### config.mk
export PLATFORM = ihp-sg13g2
export DESIGN_NAME = lieat_exu_wbck
export DESIGN_NICKNAME = d
export VERILOG_FILES = /design/src/rtl/lieat_exu_wbck_pkg.sv /design/src/rtl/lieat_exu_wbck_arb.sv /design/src/rtl/lieat_general_dfflr.sv /design/src/rtl/lieat_exu_wbck.sv
export SDC_FILE = /design/constraint.sdc
export NUM_CORES = 1
export LEC_CHECK = 0
export BUFFER_PORTS_ARGS = -buffer_cell sg13g2_buf_2
export CAP_MARGIN = 20
export CORE_ASPECT_RATIO = 0.5
export CORE_UTILIZATION = 46
export CTS_BUF_LIST = sg13g2_buf_4 sg13g2_buf_8 sg13g2_buf_16
export DETAILED_ROUTE_END_ITERATION = 8
export PLACE_DENSITY = 0.79
export SYNTH_ARGS = -nofsm -noshare
export SYNTH_HDL_FRONTEND = slang
export SYNTH_SLANG_ARGS = --single-unit
export TNS_END_PERCENT = 100
### constraint.sdc
create_clock -name clk -period 0.81 [get_ports clk]
set_input_delay 0.0405 -clock clk [delete_from_list [all_inputs] [get_ports clk]]
set_output_delay 0.0405 -clock clk [all_outputs]
set_load 0.1 [all_outputs]
### src/rtl/lieat_exu_wbck_pkg.sv
// Shared widths, grant encodings and the write-back entry layout for the
// execute-unit write-back stage and the commit logic that consumes it.
package lieat_exu_wbck_pkg;

  localparam int XLEN       = 32;
  localparam int RGIDX_SIZE = 5;

  // Encoding of the remembered round-robin winner, reused by commit.
  localparam logic LAST_GRANT_ALU    = 1'b0;
  localparam logic LAST_GRANT_MULDIV = 1'b1;

  // Bit positions inside the two-way grant vector.
  localparam int GNT_ALU    = 0;
  localparam int GNT_MULDIV = 1;

  typedef struct packed {
    logic [XLEN-1:0]       pc;
    logic [RGIDX_SIZE-1:0] rd;
    logic                  wen;
    logic [XLEN-1:0]       data;
  } wbck_entry_t;

  localparam int WBCK_ENTRY_W = $bits(wbck_entry_t);

  // x0 is hardwired to zero, so a write to it is dropped at the port.
  function automatic logic rf_write_allowed(input logic                  wen,
                                            input logic [RGIDX_SIZE-1:0] rd);
    return wen & (rd != '0);
  endfunction

endpackage

### src/rtl/lieat_exu_wbck_arb.sv
// Combinational two-way round-robin grant between the ALU and MUL/DIV
// result streams; on a tie the source that did not win last time is chosen.
module lieat_exu_wbck_arb
  import lieat_exu_wbck_pkg::*;
(
  input  logic       i_alu_valid,
  input  logic       i_muldiv_valid,
  input  logic       i_last_grant,
  output logic [1:0] o_grant
);

  always_comb begin
    o_grant = 2'b00;
    unique case ({i_muldiv_valid, i_alu_valid})
      2'b01: o_grant[GNT_ALU]    = 1'b1;
      2'b10: o_grant[GNT_MULDIV] = 1'b1;
      2'b11: begin
        if (i_last_grant == LAST_GRANT_ALU) begin
          o_grant[GNT_MULDIV] = 1'b1;
        end else begin
          o_grant[GNT_ALU] = 1'b1;
        end
      end
      default: o_grant = 2'b00;
    endcase
  end

endmodule

### src/rtl/lieat_general_dfflr.sv
// Generic load-enable flop with synchronous active-low reset to zero.
module lieat_general_dfflr #(
  parameter int DW = 1
) (
  input  logic          clk,
  input  logic          rstn,
  input  logic          i_lden,
  input  logic [DW-1:0] i_dnxt,
  output logic [DW-1:0] o_qout
);

  logic [DW-1:0] r_q;

  always_ff @(posedge clk) begin
    if (!rstn) begin
      r_q <= '0;
    end else if (i_lden) begin
      r_q <= i_dnxt;
    end
  end

  assign o_qout = r_q;

endmodule

### src/rtl/lieat_exu_wbck.sv
// Write-back stage: round-robin merge of ALU and MUL/DIV results into a
// one-entry valid/ready slot that drives the register-file write port.
module lieat_exu_wbck
  import lieat_exu_wbck_pkg::*;
(
  input  logic                  clk,
  input  logic                  rstn,

  input  logic                  alu_wbck_i_valid,
  output logic                  alu_wbck_i_ready,
  input  logic [XLEN-1:0]       alu_wbck_i_pc,
  input  logic [RGIDX_SIZE-1:0] alu_wbck_i_rd,
  input  logic                  alu_wbck_i_wen,
  input  logic [XLEN-1:0]       alu_wbck_i_data,

  input  logic                  muldiv_wbck_i_valid,
  output logic                  muldiv_wbck_i_ready,
  input  logic [XLEN-1:0]       muldiv_wbck_i_pc,
  input  logic [RGIDX_SIZE-1:0] muldiv_wbck_i_rd,
  input  logic                  muldiv_wbck_i_wen,
  input  logic [XLEN-1:0]       muldiv_wbck_i_data,

  output logic                  wbck_o_valid,
  input  logic                  wbck_o_ready,
  output logic [XLEN-1:0]       wbck_o_pc,
  output logic [RGIDX_SIZE-1:0] wbck_o_rd,
  output logic [XLEN-1:0]       wbck_o_data,

  output logic                  rf_wen,
  output logic [RGIDX_SIZE-1:0] rf_waddr,
  output logic [XLEN-1:0]       rf_wdata
);

  // Handshake: a transfer happens on a side exactly when valid & ready are
  // both high at a rising edge; valid never waits on ready, and each input
  // ready is high only for the granted source while the slot can take data.

  logic [1:0]  w_grant;
  logic        w_last_grant;
  logic        w_o_valid;
  logic        w_stage_ready;
  logic        w_alu_acc;
  logic        w_muldiv_acc;
  logic        w_accept;
  logic        w_valid_set;
  logic        w_valid_clr;
  logic        w_next_grant;
  wbck_entry_t w_alu_entry;
  wbck_entry_t w_muldiv_entry;
  wbck_entry_t w_win_entry;
  wbck_entry_t w_slot;

  lieat_exu_wbck_arb u_arb (
    .i_alu_valid    (alu_wbck_i_valid),
    .i_muldiv_valid (muldiv_wbck_i_valid),
    .i_last_grant   (w_last_grant),
    .o_grant        (w_grant)
  );

  assign w_stage_ready = ~w_o_valid | wbck_o_ready;

  // Readies are held low while reset is asserted so nothing looks accepted.
  assign alu_wbck_i_ready    = rstn & w_grant[GNT_ALU]    & w_stage_ready;
  assign muldiv_wbck_i_ready = rstn & w_grant[GNT_MULDIV] & w_stage_ready;

  assign w_alu_acc    = alu_wbck_i_valid    & alu_wbck_i_ready;
  assign w_muldiv_acc = muldiv_wbck_i_valid & muldiv_wbck_i_ready;
  assign w_accept     = w_alu_acc | w_muldiv_acc;

  assign w_alu_entry = '{pc:   alu_wbck_i_pc,
                         rd:   alu_wbck_i_rd,
                         wen:  alu_wbck_i_wen,
                         data: alu_wbck_i_data};

  assign w_muldiv_entry = '{pc:   muldiv_wbck_i_pc,
                            rd:   muldiv_wbck_i_rd,
                            wen:  muldiv_wbck_i_wen,
                            data: muldiv_wbck_i_data};

  assign w_win_entry  = w_grant[GNT_MULDIV] ? w_muldiv_entry : w_alu_entry;
  assign w_next_grant = w_grant[GNT_MULDIV] ? LAST_GRANT_MULDIV : LAST_GRANT_ALU;

  lieat_general_dfflr #(.DW(WBCK_ENTRY_W)) u_slot_dff (
    .clk    (clk),
    .rstn   (rstn),
    .i_lden (w_accept),
    .i_dnxt (w_win_entry),
    .o_qout (w_slot)
  );

  // A drain with a same-cycle accept keeps valid set: no bubble.
  assign w_valid_set = w_accept;
  assign w_valid_clr = ~w_accept & wbck_o_ready;

  lieat_general_dfflr #(.DW(1)) u_valid_dff (
    .clk    (clk),
    .rstn   (rstn),
    .i_lden (w_valid_set | w_valid_clr),
    .i_dnxt (w_valid_set),
    .o_qout (w_o_valid)
  );

  lieat_general_dfflr #(.DW(1)) u_last_grant_dff (
    .clk    (clk),
    .rstn   (rstn),
    .i_lden (w_accept),
    .i_dnxt (w_next_grant),
    .o_qout (w_last_grant)
  );

  assign wbck_o_valid = w_o_valid;
  assign wbck_o_pc    = w_slot.pc;
  assign wbck_o_rd    = w_slot.rd;
  assign wbck_o_data  = w_slot.data;

  assign rf_wen   = rstn & w_o_valid & wbck_o_ready & rf_write_allowed(w_slot.wen, w_slot.rd);
  assign rf_waddr = w_slot.rd;
  assign rf_wdata = w_slot.data;

endmodule

### ihp-sg13g2_excerpts/config.mk
# Some lines of ihp-sg13g2/config.mk
# The design's config.mk overrides what is set with ?=.
export DONT_USE_CELLS += \
sg13g2_lgcp_1 \
sg13g2_sighold \
sg13g2_slgcp_1 \
sg13g2_dfrbp_2
export CORE_MARGIN ?= 17.5
export PLACE_DENSITY ?= 0.65
export MIN_ROUTING_LAYER    ?= Metal2
export MAX_ROUTING_LAYER    ?= Metal5
### ihp-sg13g2_excerpts/tech.lef
# Some lines of ihp-sg13g2/lef/sg13g2_tech.lef
LAYER Metal2
  TYPE ROUTING ;
  DIRECTION VERTICAL ;
  PITCH 0.48 ;
  WIDTH 0.20 ;
END Metal2
LAYER Metal3
  TYPE ROUTING ;
  DIRECTION HORIZONTAL ;
  PITCH 0.42 ;
  WIDTH 0.20 ;
END Metal3
LAYER Metal4
  TYPE ROUTING ;
  DIRECTION VERTICAL ;
  PITCH 0.48 ;
  WIDTH 0.20 ;
END Metal4
LAYER Metal5
  TYPE ROUTING ;
  DIRECTION HORIZONTAL ;
  PITCH 0.42 ;
  WIDTH 0.20 ;
END Metal5
# Some lines of ihp-sg13g2/lef/sg13g2_stdcell.lef
SITE CoreSite
  CLASS CORE ;
  SIZE 0.48 BY 3.78 ;
END CoreSite
### ihp-sg13g2_excerpts/setRC.tcl
# Some lines of ihp-sg13g2/setRC.tcl
# kohm/um and pF/um, for estimates until the routed wires are extracted.
set_layer_rc -layer Metal2 -resistance 2.53519E-03 -capacitance 1.69121E-04
set_layer_rc -layer Metal3 -resistance 1.54329E-03 -capacitance 1.82832E-04
set_layer_rc -layer Metal4 -resistance 6.31424E-04 -capacitance 1.66454E-04
set_layer_rc -layer Metal5 -resistance 6.84051E-04 -capacitance 8.57431E-05
set_wire_rc -signal -resistance 2.07259E-03 -capacitance 1.73072E-04
set_wire_rc -clock -resistance 2.48603E-03 -capacitance 1.44812E-04
### ihp-sg13g2_excerpts/cells.lib
/* Excerpt of the cell library that the flow read, with its values unchanged. Cells: for some kinds
   of gate, the type with the most instances after synthesis of run 1. It also covers part of the
   worst setup path after layout of run 1. Delay tables are given for some arcs of that path, cut to
   the rows and columns near its slews and loads. Further tables are examples, with their first few
   index points only. Everything else is left out. */
/* ihp-sg13g2/lib/sg13g2_stdcell_typ_1p20V_25C.lib */
library (sg13g2_stdcell_typ_1p20V_25C) {
  delay_model : table_lookup;
  capacitive_load_unit (1,pf);
  leakage_power_unit : "1pW";
  time_unit : "1ns";
  voltage_unit : "1V";
  nom_temperature : 25;
  nom_voltage : 1.2;
  operating_conditions (sg13g2_stdcell_typ_1p20V_25C) {
    process : 1;
    temperature : 25;
    voltage : 1.2;
  }
  lu_table_template (TIMING_DELAY_7x7ds1) {
    variable_1 : input_net_transition;
    variable_2 : total_output_net_capacitance;
  }
  power_lut_template (passive_POWER_7x1ds1) {
    variable_1 : input_transition_time;
  }
  cell (sg13g2_a21oi_1) {
    area : 9.072;
    cell_leakage_power : 114.477;
    pin (Y) {
      direction : "output";
      function : "!((A1*A2)+B1)";
    }
    pin (A1) {
      direction : "input";
      capacitance : 0.00301392;
      rise_capacitance : 0.00298592;
      fall_capacitance : 0.00304192;
    }
    pin (A2) {
      direction : "input";
      capacitance : 0.00304949;
      rise_capacitance : 0.00309582;
      fall_capacitance : 0.00300316;
    }
    pin (B1) {
      direction : "input";
      capacitance : 0.00287829;
      rise_capacitance : 0.0029488;
      fall_capacitance : 0.00280779;
    }
  }
  cell (sg13g2_buf_1) {
    area : 7.2576;
    cell_leakage_power : 110.317;
    pin (X) {
      direction : "output";
      function : "A";
    }
    pin (A) {
      direction : "input";
      capacitance : 0.00226339;
      rise_capacitance : 0.00229273;
      fall_capacitance : 0.00223405;
    }
  }
  cell (sg13g2_buf_16) {
    area : 45.36;
    pin (X) {
      direction : "output";
      function : "A";
      timing () {
        related_pin : "A";
        timing_sense : positive_unate;
        timing_type : combinational;
        cell_rise (TIMING_DELAY_7x7ds1) {
          index_1 ("0.174, 0.3294, 0.6408");
          index_2 ("0.001, 0.3744, 0.624");
          values ( \
            "0.118026, 0.195208, 0.238981", \
            "0.153532, 0.234971, 0.278392", \
            "0.20233, 0.294003, 0.336776" \
          );
        }
        cell_fall (TIMING_DELAY_7x7ds1) {
          index_1 ("0.0186, 0.0966");
          index_2 ("0.001, 0.3744");
          values ( \
            "0.0631229, 0.12956", \
            "0.100157, 0.167888" \
          );
        }
      }
    }
    pin (A) {
      direction : "input";
      capacitance : 0.0170499;
      rise_capacitance : 0.0173358;
      fall_capacitance : 0.016764;
    }
  }
  cell (sg13g2_buf_8) {
    area : 23.5872;
    pin (X) {
      direction : "output";
      function : "A";
      timing () {
        related_pin : "A";
        timing_sense : positive_unate;
        timing_type : combinational;
        cell_fall (TIMING_DELAY_7x7ds1) {
          index_1 ("0.0186, 0.0966");
          index_2 ("0.001, 0.1872");
          values ( \
            "0.0630408, 0.128584", \
            "0.100198, 0.166951" \
          );
        }
      }
    }
    pin (A) {
      direction : "input";
      capacitance : 0.00856578;
      rise_capacitance : 0.00870885;
      fall_capacitance : 0.00842272;
    }
  }
  cell (sg13g2_dfrbpq_1) {
    area : 48.9888;
    cell_leakage_power : 510.516;
    pin (Q) {
      direction : "output";
      function : "IQ";
    }
    pin (CLK) {
      direction : "input";
      capacitance : 0.00276968;
      rise_capacitance : 0.00296935;
      fall_capacitance : 0.00253673;
      internal_power () {
        rise_power (passive_POWER_7x1ds1) {
          index_1 ("0.0186, 0.0966");
          values ( \
            "0.0110468, 0.0106605" \
          );
        }
      }
    }
    pin (D) {
      direction : "input";
      capacitance : 0.00141962;
      rise_capacitance : 0.00140953;
      fall_capacitance : 0.00142972;
    }
    pin (RESET_B) {
      direction : "input";
      capacitance : 0.00508666;
      rise_capacitance : 0.00509659;
      fall_capacitance : 0.00507838;
    }
    ff (IQ,IQN) {
      clear : "RESET_B'";
      clocked_on : "CLK";
      next_state : "D";
    }
  }
  cell (sg13g2_dfrbpq_2) {
    area : 50.8032;
    pin (Q) {
      direction : "output";
      function : "IQ";
      timing () {
        related_pin : "CLK";
        timing_sense : non_unate;
        timing_type : rising_edge;
        cell_fall (TIMING_DELAY_7x7ds1) {
          index_1 ("0.0186, 0.0966, 0.174");
          index_2 ("0.001, 0.0468");
          values ( \
            "0.166796, 0.229169", \
            "0.204373, 0.266674", \
            "0.229688, 0.291984" \
          );
        }
      }
    }
    pin (CLK) {
      direction : "input";
      capacitance : 0.00277906;
      rise_capacitance : 0.00297907;
      fall_capacitance : 0.00254571;
    }
    pin (D) {
      direction : "input";
      capacitance : 0.00142328;
      rise_capacitance : 0.00141333;
      fall_capacitance : 0.00143324;
    }
    pin (RESET_B) {
      direction : "input";
      capacitance : 0.00513072;
      rise_capacitance : 0.00514108;
      fall_capacitance : 0.00512209;
    }
    ff (IQ,IQN) {
      clear : "RESET_B'";
      clocked_on : "CLK";
      next_state : "D";
    }
  }
  cell (sg13g2_nor2b_2) {
    area : 12.7008;
    pin (Y) {
      direction : "output";
      function : "!(A+!B_N)";
      timing () {
        related_pin : "B_N";
        timing_sense : positive_unate;
        timing_type : combinational;
        cell_fall (TIMING_DELAY_7x7ds1) {
          index_1 ("0.0186, 0.0966");
          index_2 ("0.001, 0.0468");
          values ( \
            "0.0700496, 0.129777", \
            "0.10684, 0.167617" \
          );
        }
      }
    }
    pin (A) {
      direction : "input";
      capacitance : 0.00567165;
      rise_capacitance : 0.00582798;
      fall_capacitance : 0.00551533;
    }
    pin (B_N) {
      direction : "input";
      capacitance : 0.00268047;
      rise_capacitance : 0.00272502;
      fall_capacitance : 0.00263592;
    }
  }
  cell (sg13g2_nor4_2) {
    area : 21.7728;
    cell_leakage_power : 199.535;
    pin (Y) {
      direction : "output";
      function : "!(A+B+C+D)";
      timing () {
        related_pin : "D";
        timing_sense : negative_unate;
        timing_type : combinational;
        cell_rise (TIMING_DELAY_7x7ds1) {
          index_1 ("0.0186, 0.0966, 0.174");
          index_2 ("0.001, 0.0468, 0.078");
          values ( \
            "0.0622659, 0.339914, 0.524625", \
            "0.0865372, 0.365531, 0.550956", \
            "0.10441, 0.392836, 0.578081" \
          );
        }
      }
    }
    pin (A) {
      direction : "input";
      capacitance : 0.00575888;
      rise_capacitance : 0.00569235;
      fall_capacitance : 0.0058254;
    }
    pin (B) {
      direction : "input";
      capacitance : 0.00571716;
      rise_capacitance : 0.00569981;
      fall_capacitance : 0.0057345;
    }
    pin (C) {
      direction : "input";
      capacitance : 0.00567206;
      rise_capacitance : 0.00570015;
      fall_capacitance : 0.00564397;
    }
    pin (D) {
      direction : "input";
      capacitance : 0.00553397;
      rise_capacitance : 0.00571868;
      fall_capacitance : 0.00534926;
    }
  }
}
After elaboration in Yosys (flattened, before gate mapping)
Index checks and enable logic that the tools add are counted.
{"block": "op_classes", "eq_ne": 3, "mux": 6, "bitwise": 16, "reduce_logical": 1}
{"op": "$mux 70", "count": 1}
{"op": "$and 1x1->1", "count": 11}
{"op": "$reduce_bool 5->1", "count": 1}
{"op": "$eq 2x2->1 const B", "count": 2}
{"op": "$pmux 1 s2", "count": 2}
{"op": "$mux 1", "count": 3}
{"op": "$or 1x1->1", "count": 3}
{"op": "$eq 2x1->1 const B", "count": 1}
{"op": "$not 1->1", "count": 2}
{"block": "word_totals", "regBits": 72, "out_inout_bits": 110}

Longest topological paths before layout
Gate-level depths: netlist of run 1.
{"block": "logic_depth", "depth_word": 9, "mapped_depth": 6, "mapped_depth_nobuf": 3}

Cells and area by module
From an unflattened synthesis of run 1, not the netlist that was laid out.
{"block": "unflattened", "hier_cells": 366, "area_unflattened_um2": 7977.9}
{"mod": "lieat_general_dfflr at u_slot_dff", "n_inst": 1, "cells_each": 227, "area_each_um2": 5764.3, "seq_area_each_um2": 3429.2}
{"mod": "lieat_exu_wbck", "n_inst": 1, "cells_each": 127, "area_each_um2": 2013.9, "seq_area_each_um2": 0.0}
{"mod": "lieat_general_dfflr at u_last_grant_dff ...", "n_inst": 2, "cells_each": 4, "area_each_um2": 83.5, "seq_area_each_um2": 49.0}
{"mod": "lieat_exu_wbck_arb", "n_inst": 1, "cells_each": 4, "area_each_um2": 32.7, "seq_area_each_um2": 0.0}

Least setup slack after synthesis of run 1
No wires, ideal clock.
{"block": "synth_path", "kind": "flip-flop to output port", "start": "register u_valid_dff.r_q (netlist: u_valid_dff.o_qout)", "end": "output port alu_wbck_i_ready", "arrival_ns": 2.040, "setup_slack_ns": -1.270, "path_stages_with_launch": 5, "cell_sequence": "dfrbpq_1 -> nor2b_2 -> buf_8 -> buf_2 -> nor4_1"}
{"block": "synth_via", "elab_chain_cells": 3}
{"item": "start, declared", "line": "lieat_general_dfflr.sv:12", "rtl": "logic [DW-1:0] r_q;"}
{"item": "start signal, assigned", "line": "lieat_general_dfflr.sv:18", "rtl": "r_q <= i_dnxt;"}
{"item": "$not 1->1", "line": "lieat_exu_wbck.sv:60", "rtl": "assign w_stage_ready = ~w_o_valid | wbck_o_ready;"}
{"item": "$or 1x1->1", "line": "lieat_exu_wbck.sv:60"}
{"item": "$and 1x1->1", "line": "lieat_exu_wbck.sv:63", "rtl": "assign alu_wbck_i_ready = rstn & w_grant[GNT_ALU] & w_stage_ready;"}
{"item": "end, declared", "line": "lieat_exu_wbck.sv:10", "rtl": "output logic alu_wbck_i_ready,"}
No other way between the ends.

Final worst setup path of run 1
{"block": "layout_path", "start": "register u_valid_dff.r_q (netlist: u_valid_dff.o_qout)", "end": "output port muldiv_wbck_i_ready"}
{"block": "layout_via", "elab_chain_cells": 3}
{"item": "$not 1->1", "line": "lieat_exu_wbck.sv:60"}
{"item": "$or 1x1->1", "line": "lieat_exu_wbck.sv:60"}
{"item": "$and 1x1->1", "line": "lieat_exu_wbck.sv:64", "rtl": "assign muldiv_wbck_i_ready = rstn & w_grant[GNT_MULDIV] & w_stage_ready;"}
{"item": "end, declared", "line": "lieat_exu_wbck.sv:17", "rtl": "output logic muldiv_wbck_i_ready,"}
No other way between the ends.

Use of the excerpt's cells after synthesis of run 1
{"lib_cell": "nor4_2", "count": 123, "area_um2": 2678.1}
{"lib_cell": "buf_1", "count": 119, "area_um2": 863.7}
{"lib_cell": "dfrbpq_1", "count": 72, "area_um2": 3527.2}
{"lib_cell": "a21oi_1", "count": 72, "area_um2": 653.2}
{"lib_cell": "buf_16", "count": 7, "area_um2": 317.5}
{"lib_cell": "buf_8", "count": 3, "area_um2": 70.8}
{"lib_cell": "nor2b_2", "count": 2, "area_um2": 25.4}
{"lib_cell": "types not in the excerpt (12)", "count": 149, "area_um2": 1607.6}
{"lib_cell": "all cells", "count": 547, "area_um2": 9743.3}

Cell delays on the worst setup path of the routed design of run 1
Extracted parasitics: loads include the wires, and delays are computed at the effective capacitance, not at the whole load.
{"block": "layout_launch", "kind": "flip-flop to output port", "launch_clock_arrival_ns": 0.2922}
{"lib_cell": "dfrbpq_2", "arc": "CLK to Q", "edge_in_out": "rise to fall", "input_wire_delay_ns": 0.0000, "input_transition_ns": 0.0286, "load_cap_pF": 0.0108, "arc_delay_ns": 0.1849, "t_out_ns": 0.4771}
{"lib_cell": "nor2b_2", "arc": "B_N to Y", "edge_in_out": "fall to fall", "input_wire_delay_ns": 0.0002, "input_transition_ns": 0.0301, "load_cap_pF": 0.0194, "arc_delay_ns": 0.0994, "t_out_ns": 0.5767}
{"lib_cell": "buf_8", "arc": "A to X", "edge_in_out": "fall to fall", "input_wire_delay_ns": 0.0004, "input_transition_ns": 0.0460, "load_cap_pF": 0.0341, "arc_delay_ns": 0.0876, "t_out_ns": 0.6647}
{"lib_cell": "buf_16", "arc": "A to X", "edge_in_out": "fall to fall", "input_wire_delay_ns": 0.0009, "input_transition_ns": 0.0283, "load_cap_pF": 0.0295, "arc_delay_ns": 0.0727, "t_out_ns": 0.7383}
{"lib_cell": "buf_8", "arc": "A to X", "edge_in_out": "fall to fall", "input_wire_delay_ns": 0.0007, "input_transition_ns": 0.0217, "load_cap_pF": 0.0174, "arc_delay_ns": 0.0702, "t_out_ns": 0.8092}
{"lib_cell": "nor4_2", "arc": "D to Y", "edge_in_out": "fall to rise", "input_wire_delay_ns": 0.0003, "input_transition_ns": 0.0220, "load_cap_pF": 0.0221, "arc_delay_ns": 0.1908, "t_out_ns": 1.0003}
{"lib_cell": "buf_16", "arc": "A to X", "edge_in_out": "rise to rise", "input_wire_delay_ns": 0.0004, "input_transition_ns": 0.2372, "load_cap_pF": 0.1133, "arc_delay_ns": 0.1545, "t_out_ns": 1.1552}
{"block": "layout_path_end", "arrival_ns": 1.1592, "required_ns": 0.7695, "setup_slack_ns": -0.3897}

==> results of run 1 <==
==> repair_timing <==
| item | CTS | global route |
|---|---|---|
| endpoints found under the hold margin | 48 | 4 |
| hold buffers | 49 | 4 |
| cloned | 0 | 0 |
| pin swaps | 20 | 12 |
| setup buffers | 19 | 7 |
| setup endpoints to repair | 79 | 105 |
| resized for setup | 120 | 76 |
==> critical path, cell delays in order, from the launching register on <==
cell and delay, ps:
sg13g2_dfrbpq_2 180, sg13g2_nor2b_2 100, sg13g2_buf_8 90, sg13g2_buf_16 70, sg13g2_buf_8 70, sg13g2_nor4_2 190, sg13g2_buf_16 150
==> worst min-delay path by stage <==
| stage | startpoint | endpoint | cells after the start |
|---|---|---|---|
| after CTS | alu_wbck_i_pc[17] | u_slot_dff.o_qout[55]$_SDFFE_PN0P_ | 3 |
| after global placement | rstn | u_valid_dff.o_qout$_SDFFE_PN0P_ | 3 |
| after floorplan | rstn | u_valid_dff.o_qout$_SDFFE_PN0P_ | 2 |
| after global routing | alu_wbck_i_pc[21] | u_slot_dff.o_qout[59]$_SDFFE_PN0P_ | 3 |
| after detailed placement | rstn | u_valid_dff.o_qout$_SDFFE_PN0P_ | 3 |
| final | muldiv_wbck_i_pc[12] | u_slot_dff.o_qout[50]$_SDFFE_PN0P_ | 3 |
==> logic make-up (layout without fill, tap and decap cells) <==
group / count (synthesis) / in the layout / synth area share, %
AOI/OAI and AO/OA: 74 / 74 / 6.890
buffers and inverters: 180 / 502 / 18.51
DFF: 72 / 72 / 36.20
other: 1 / 72 / 0.07449
and+or+nand+nor: 220 / 220 / 38.32
==> registers in the layout, summed over array words and instances, names as in the netlist <==
register / cells
u_last_grant_dff.o_qout: 1
u_slot_dff.o_qout: 70
u_valid_dff.o_qout: 1
==> stage by stage <==
| step | cells | cell area [um^2] | total power, mW |
|---|---|---|---|
| 2_1_floorplan | 618 | 10360 | 8.200 |
| 3_3_place_gp | 843 | 13170 | 9.154 |
| 3_5_place_dp | 843 | 13170 | 9.227 |
| 4_1_cts | 935 | 16060 | 13.96 |
| 5_1_grt | 940 | 16700 | 14.71 |
| 6_report | 940 | 16700 | 14.39 |
==> synth_stat cells, drive strengths merged <==
| cell type | instances | area share, % |
|---|---|---|
| inv | 5 | 0.32 |
| nor2b | 2 | 0.26 |
| dfrbpq | 72 | 36 |
| nor4 | 213 | 38 |
| nand3b | 1 | 0.13 |
| and2 | 1 | 0.093 |
| nand2b | 1 | 0.093 |
| tiehi | 1 | 0.074 |
| o21ai | 2 | 0.19 |
| buf | 175 | 18 |
| or2 | 1 | 0.093 |
| nand4 | 1 | 0.11 |
| a21oi | 72 | 6.7 |
==> layout make-up <==
cell class / count / area, um^2
Timing Repair Buffer: 472 / 6619
Multi-Input combinational cell: 294 / 5200
Sequential cell: 72 / 3531
Fill cell: 614 / 3495
Clock buffer: 17 / 749.3
Tie cell: 72 / 522.5
Clock inverter: 8 / 43.55
Inverter: 5 / 30.84
==> layer usage <==
layer   up-vias  GRT usage (%)  routed length, um
Metal2     3151          36.22              20700
Metal3      489          16.56              13110
Metal4        6          1.992               3934
Metal5        -              0                 27
Metal1     2770              -                  -
==> report_power, final <==
group | total [mW] | switching (mW) | internal, mW
registers | 5.38 | 0.188 | 5.20
clock network | 4.35 | 1.37 | 2.98
logic | 4.65 | 2.98 | 1.66
total | 14.4 | 4.54 | 9.84
==> flow_results.org, run 1 <==
** Floorplan
- After floorplanning, the core was divided into 26 placement rows.
- Core area :: roughly 0.020 mm^2
- For this configuration, the core starts out at a cell density of just under 50%.
- Pin placement for this block handled around 260 I/O pins.
- The die is roughly 240 um wide.
- In this run the vertical extent of the chip is around 140 um.
- Tap insertion was completed with 0 tapcells.
- Overall die area :: between 0.03 and 0.04 mm^2

** Cells and area
- Area overhead of the layout relative to synthesis :: 71.36%
- Leaving out fill and tap cells, the most frequent cell in the layout is sg13g2_buf_2.
- Inserted Diodes :: 0
- In the layout the commonest cells are sg13g2_buf_2 (240), sg13g2_nor4_2 (189), sg13g2_tiehi (72).
- At the end of the flow the core is filled with cells to 82.69%.
- Share of cells above drive strength 1 :: 64.79%
- Post-layout nets :: approximately 1100

** Timing
- Final Hold Slack :: between 9 and 10 ps
- Clock Skews :: 5.978 ps
- Total of endpoints with negative setup slack in the final report :: 76
- Pins over their fanout limit :: 1
- Hold Fails Final Rpt :: 0
- Timing would allow up to approximately 830 MHz.
- Subtracting the final worst setup slack from the clock period gives 1200 ps.
- For the pin with the worst max-slew slack, the measured transition is ~250 ps.
- Dividing the final minimum period by the clock period gives 148.1%.
- Setup repair after global routing could not meet its margin everywhere.
- After routing, the total negative slack on setup checks comes to -17290 ps.
- Max_slew headroom :: 89.93%
- The number of pins with negative max-slew slack in the final report is 0.
- Fin worst setup slack :: -389.7 ps

** Setup path
- CP Data Arrival Time :: between 1000 and 1500 ps
- In this run the worst setup path terminates at muldiv_wbck_i_ready.
- Critical Path End Type :: output port
- Reg-to-Reg End :: u_slot_dff.o_qout[41]$_SDFFE_PN0P_
- Required time of the worst setup path :: between 700 and 800 ps
- STA classifies the critical path startpoint as a flip-flop.
- By startpoint and endpoint, the worst setup path is classified as flip-flop to output port.
- Of all nets on the critical path, the largest fanout is 3.
- Reg2Reg Launch Point :: u_valid_dff.o_qout$_SDFFE_PN0P_
- CP Launch Point :: u_valid_dff.o_qout$_SDFFE_PN0P_
- Worst reg-to-reg setup slack :: -330 ps
- For the worst flop-to-flop path, the logic depth is 8.

** Yosys
- Post-synthesis sequential area ratio :: between 30% and 40%
- Number of instances in the synthesized netlist :: approximately 550
- Number of warnings reported in the yosys synthesis log :: 1
- Cell variety after synth :: 19
- Area of the mapped netlist :: 0.009743 mm^2
- The average instance in the mapped netlist occupies 17.81 um^2.
- Counting flops and latches in the post-synthesis netlist gives just over 70.

** Pwr
- For this design the static power due to leakage is ~430 nW.
- Pwr per Cell Area :: approximately 860 mW/mm^2
- Across the VDD grid, the largest voltage drop is around 11 mV.

** Detailed routing
- Wires add up to 37.77 mm.
- The detail route stage leaves a number of antenna-violating nets equal to 0.
- In this run, the number of DRC markers left after iteration 0 of detailed routing was 643.
- Via count normalized by instance count :: 6.826
- Dividing the detail-routed wire length by the instance count gives about 40 um.
- In the routed design, unresolved DRC markers number 0.
- Total iterations of the first detailed-routing run :: 5
- Via count :: roughly 6400

** Global routing
- The number of global-route vias before repair came to 6180.
- Number of antenna violations at the first check in global routing :: 0
- Total grt overflow :: 0
- Entering global routing, the biggest net connects 17 pins.
- The first global-routing pass estimated between 40 and 50 mm of wire.
- GRT Util Overall :: between 10% and 20%

** Placed design
- Placed wire-length estimate :: ~23 mm
- Input and output buffers added on the ports amount to ~250.
- At the end of routability-driven placement, the weighted congestion stood at 0.5338.
- At the placement stage, the worst setup path has a slack of -197.8 ps.

** CTS
- Count of clock tree sinks :: around 70
- The H-tree was split into 4 levels.
- Worst-Skew Late Latency :: around 300 ps
- The clock passes through at most 2 buffers.
- TritonCTS built the clock tree.
- After clock tree synthesis, the clock-pin slew on the worst setup and hold paths is roughly 30 ps.
- Number of buffers inserted during clock tree synthesis :: 17
- In this run the clock root is driven by a sg13g2_buf_8.

** Status
- The checks that failed: max-fanout violations, negative setup slack.
- The flow ran to the end, but the final reports show violations.

** Run
- Count of maximum capacitance violations :: 0

** Min path
- Hold Path Class :: primary input to flip-flop
No activity file was read; power rests on OpenSTA's default activity.
==> inputs of run 2 (changes only) <==
- BUFFER_PORTS_ARGS: -buffer_cell sg13g2_buf_2 -> -buffer_cell sg13g2_buf_4
==> run 2 against run 1 <==
Against the previous run:
- the run still ends with max-fanout violations, negative setup slack unresolved
- critical endpoint is now u_slot_dff.o_qout[38]$_SDFFE_PN0P_
- clock power increased by 4%
- global-route usage up 1.3 points
- register-to-register slack worse by 80 ps
- critical path depth rose by 2
- final area grew 14%
==> flow_results.org, run 2 (synthesis gave the netlist of run 1 again) <==
** Status
- Status :: finished, violations left (unchanged)
- Failing checks: max-fanout violations, negative setup slack (unchanged).

** Timing
- RSZ-0062 raised after global routing: true (unchanged).
- The max-fanout violation count was 1 (unchanged).
- The worst clock skew is 6.157 ps (was 5.978 ps).
- Hold Fails Final Rpt :: 0 (unchanged)
- Final period demand of the worst path :: 1220 ps (was 1200 ps)
- Fin worst setup slack :: -410.0 ps (was -389.7 ps)
- Final count of pins violating max slew :: 0 (unchanged)
- Total of endpoints with negative setup slack in the final report :: 76 (unchanged)
- The maximum clock frequency is 819.7 MHz (was 833.6 MHz).
- The final critical-path share of the clock period came to 150.6% (was 148.1%).
- Max_slew headroom :: 87.16% (was 89.93%)
- Setup Total Neg Slack :: -21540 ps (was -17290 ps)
- Slew of the pin with the lowest slew margin :: 322.0 ps (was 252.6 ps)

** Cells and area
- The number of flip-flops under the largest register name was 70 (unchanged).
- Area overhead of the layout relative to synthesis :: 94.58% (was 71.36%)
- The share of cells above drive strength 1 came to 66.73% (was 64.79%).
- Commonest non-fill, non-tap cells in the layout: sg13g2_buf_4 (269), sg13g2_nor4_2 (191), sg13g2_tiehi (72) (was sg13g2_buf_2 (240), sg13g2_nor4_2 (189), sg13g2_tiehi (72)).
- The diode insertion count for antenna repair was 0 (unchanged).
- Filler Cells Inserted :: 302 (was 614)
- The final core utilization came to 93.90% (was 82.69%).
- Leading cell type in the layout, fill and taps excluded :: sg13g2_buf_4 (was sg13g2_buf_2)
- Post-layout nets :: 1118 (was 1079)

** Setup path
- Ordered cell list for the critical path :: nor2b_2 -> buf_8 -> buf_16 -> buf_16 -> buf_16 -> buf_8 -> nor4_2 -> nor4_2 (was nor2b_2 -> buf_8 -> buf_16 -> buf_8 -> nor4_2 -> buf_16)
- The worst setup path startpoint is u_valid_dff.o_qout$_SDFFE_PN0P_ (unchanged).
- Critical Path End Type :: flip-flop (was output port)
- Required time of the worst setup path :: 930 ps (was 770 ps)
- Reg-to-Reg End :: u_slot_dff.o_qout[38]$_SDFFE_PN0P_ (was u_slot_dff.o_qout[41]$_SDFFE_PN0P_)
- Counting stages on the worst path, the most repeated cell is sg13g2_buf_16.
- The minimum setup slack among reg-to-reg paths is -410 ps (was -330 ps).
- Critical setup path kind :: flip-flop to flip-flop (was flip-flop to output port)
- The cell type of the slowest stage on the worst timing path was sg13g2_nor4_2 (unchanged).
- The maximum single-stage delay on the critical path is 250 ps (was 190 ps).
- Sort of element at the start of the critical path :: flip-flop (unchanged)
- Crit Path Max Fanout :: 6 (was 3)
- The data arrival at the endpoint of the critical path came to 1340 ps (was 1160 ps).
- Reg2Reg Launch Point :: u_valid_dff.o_qout$_SDFFE_PN0P_ (unchanged)
- Number of cells on the worst reg-to-reg path :: 8 (unchanged)

** Detailed routing
- The first-pass iteration count of the detailed router came to 5 (unchanged).
- The average wire length per cell after detail routing came to 45.50 um (was 40.18 um).
- The number of DRC violations after detailed-routing iteration 0 is 1000 (was 643).
- DRC errors left :: 0 (unchanged)
- Via count :: 6973 (was 6416)
- The detailed-route vias per instance was 7.072 (was 6.826).
- Wire length after detailed routing :: 44.86 mm (was 37.77 mm)
- Antenna viol nets, final :: 0 (unchanged)

** CTS
- Number of buffers inserted during clock tree synthesis :: 17 (unchanged)
- Depth of the CTS H-tree :: 4 (unchanged)
- The clock sink count came to 72 (unchanged).
- The clock latency reported for the late side of the worst-skew pair was 300 ps (about the same).
- The clock root buffer master was sg13g2_buf_8 (unchanged).
- The maximum clock path buffer count came to 2 (unchanged).
- The clock-pin slew of the registers on the worst-case setup and hold paths is 30 ps (about the same).
- The TritonCTS clock tree is done (unchanged).

** Global routing
- Number of global-route vias before repair :: 6400 (was 6180)
- Total grt overflow :: 0 (unchanged)
- The global-route wire length before repair came to 54.04 mm (was 49.63 mm).
- The largest net degree at the start of global routing was 17 (unchanged).
- Number of antenna violations at the first check in global routing :: 0 (unchanged)
- GRT Util Overall :: 14.36% (was 13.07%)

** Floorplan
- The total I/O pin count is 255 (unchanged).
- Overall die area :: 0.03321 mm^2 (unchanged)
- Initial Util :: 48.26% (unchanged)
- The number of cell rows came to 26 (unchanged).
- Tap cell instance count :: 0 (unchanged)
- The overall die height came to 137.9 um (unchanged).
- X dimension of the die :: 240.8 um (unchanged)
- The core area came to 0.02019 mm^2 (unchanged).

** Pwr
- Pwr per Cell Area :: 806.9 mW/mm^2 (was 861.6 mW/mm^2)
- Leakage power total :: 382.0 nW (was 432.4 nW)
- The largest vdd supply drop was 13.15 mV (was 11.45 mV).

** Placed design
- The quantity of I/O buffers inserted on ports came to 254 (unchanged).
- Gpl congestion :: 0.5320 (was 0.5338)
- Placed wire-length estimate :: 23.09 mm (was 23.10 mm)

** Min path
- Number of cells on the worst hold path :: 3 (unchanged)
- The launch instance of the worst min-delay path is muldiv_wbck_i_data[18] (was muldiv_wbck_i_pc[12]).
- Hold Path Class :: primary input to flip-flop (unchanged)
- Sink of the worst hold path :: u_slot_dff.o_qout[18]$_SDFFE_PN0P_ (was u_slot_dff.o_qout[50]$_SDFFE_PN0P_)

** Run
- Count of maximum capacitance violations :: 0 (unchanged)
## run 2: changes by cell type in the layout (fill, tap and decap cells not counted), sizes merged
cell	previous run	this run
dlygate4sd3	53	55
inv	13	20
buf	436	473
## run 2: how the worst max path moves through the flow
stage / depth (start not counted) / to / slack (ps)
floorplan: 4 / alu_wbck_i_ready / -490
global placement: 5 / u_slot_dff.o_qout[20]$_SDFFE_PN0P_ / -150
detailed placement: 8 / u_slot_dff.o_qout[43]$_SDFFE_PN0P_ / -490
CTS: 5 / muldiv_wbck_i_ready / -320
global route: 9 / u_slot_dff.o_qout[50]$_SDFFE_PN0P_ / -480
finish: 8 / u_slot_dff.o_qout[38]$_SDFFE_PN0P_ / -410
## run 2: layer usage
layer | track usage [%] | routed length, um
Metal5 | 0.08322 | 139
Metal4 | 2.348 | 5694
Metal3 | 17.46 | 15590
Metal2 | 40.50 | 23440
## run 2: what timing repair did
action,4_1_cts,5_1_grt
pin swaps,27,37
setup buffers,30,30
resized for setup,141,151
hold buffers,53,2
cloned,0,0
hold endpoints to repair,53,2
setup endpoints to repair,77,87
## run 2: layout make-up
class	count	area, um^2	share of cell area (%)
repair buffers	511	8687	45.82
tie cells	72	522.5	2.756
clock buffers	17	749.3	3.953
clock inverters	15	81.65	0.4307
inverters	5	30.84	0.1627
multi-input cells	294	5349	28.21
flip-flops and latches	72	3538	18.66
## run 2: stage by stage
| step | instance area [um^2] | hold WS [ps] | std cells | setup WS (ps) | total power [mW] |
|---|---|---|---|---|---|
| finish | 18960 | 12.70 | 986 | -410.0 | 15.30 |
| global route | 18960 | 10.01 | 986 | -475.3 | 15.65 |
| CTS | 17500 | 0.7638 | 961 | -318.3 | 14.47 |
| detailed placement | 14190 | 207.0 | 848 | -492.3 | 9.520 |
| global placement | 14160 | 203.4 | 845 | -151.2 | 9.464 |
| floorplan | 10360 | 125.1 | 618 | -486.6 | 8.200 |
## run 2: worst max-delay path, delay by kind of cell (launching register included)
kind	cells	cell delay, ps
flops	1	190
simple gates	3	470
buf+inv	5	380
## run 2: power breakdown
group          switching (mW)  internal [mW]
logic                    3.17           2.17
clock network            1.52           3.01
registers               0.222           5.20
total                    4.91           10.4
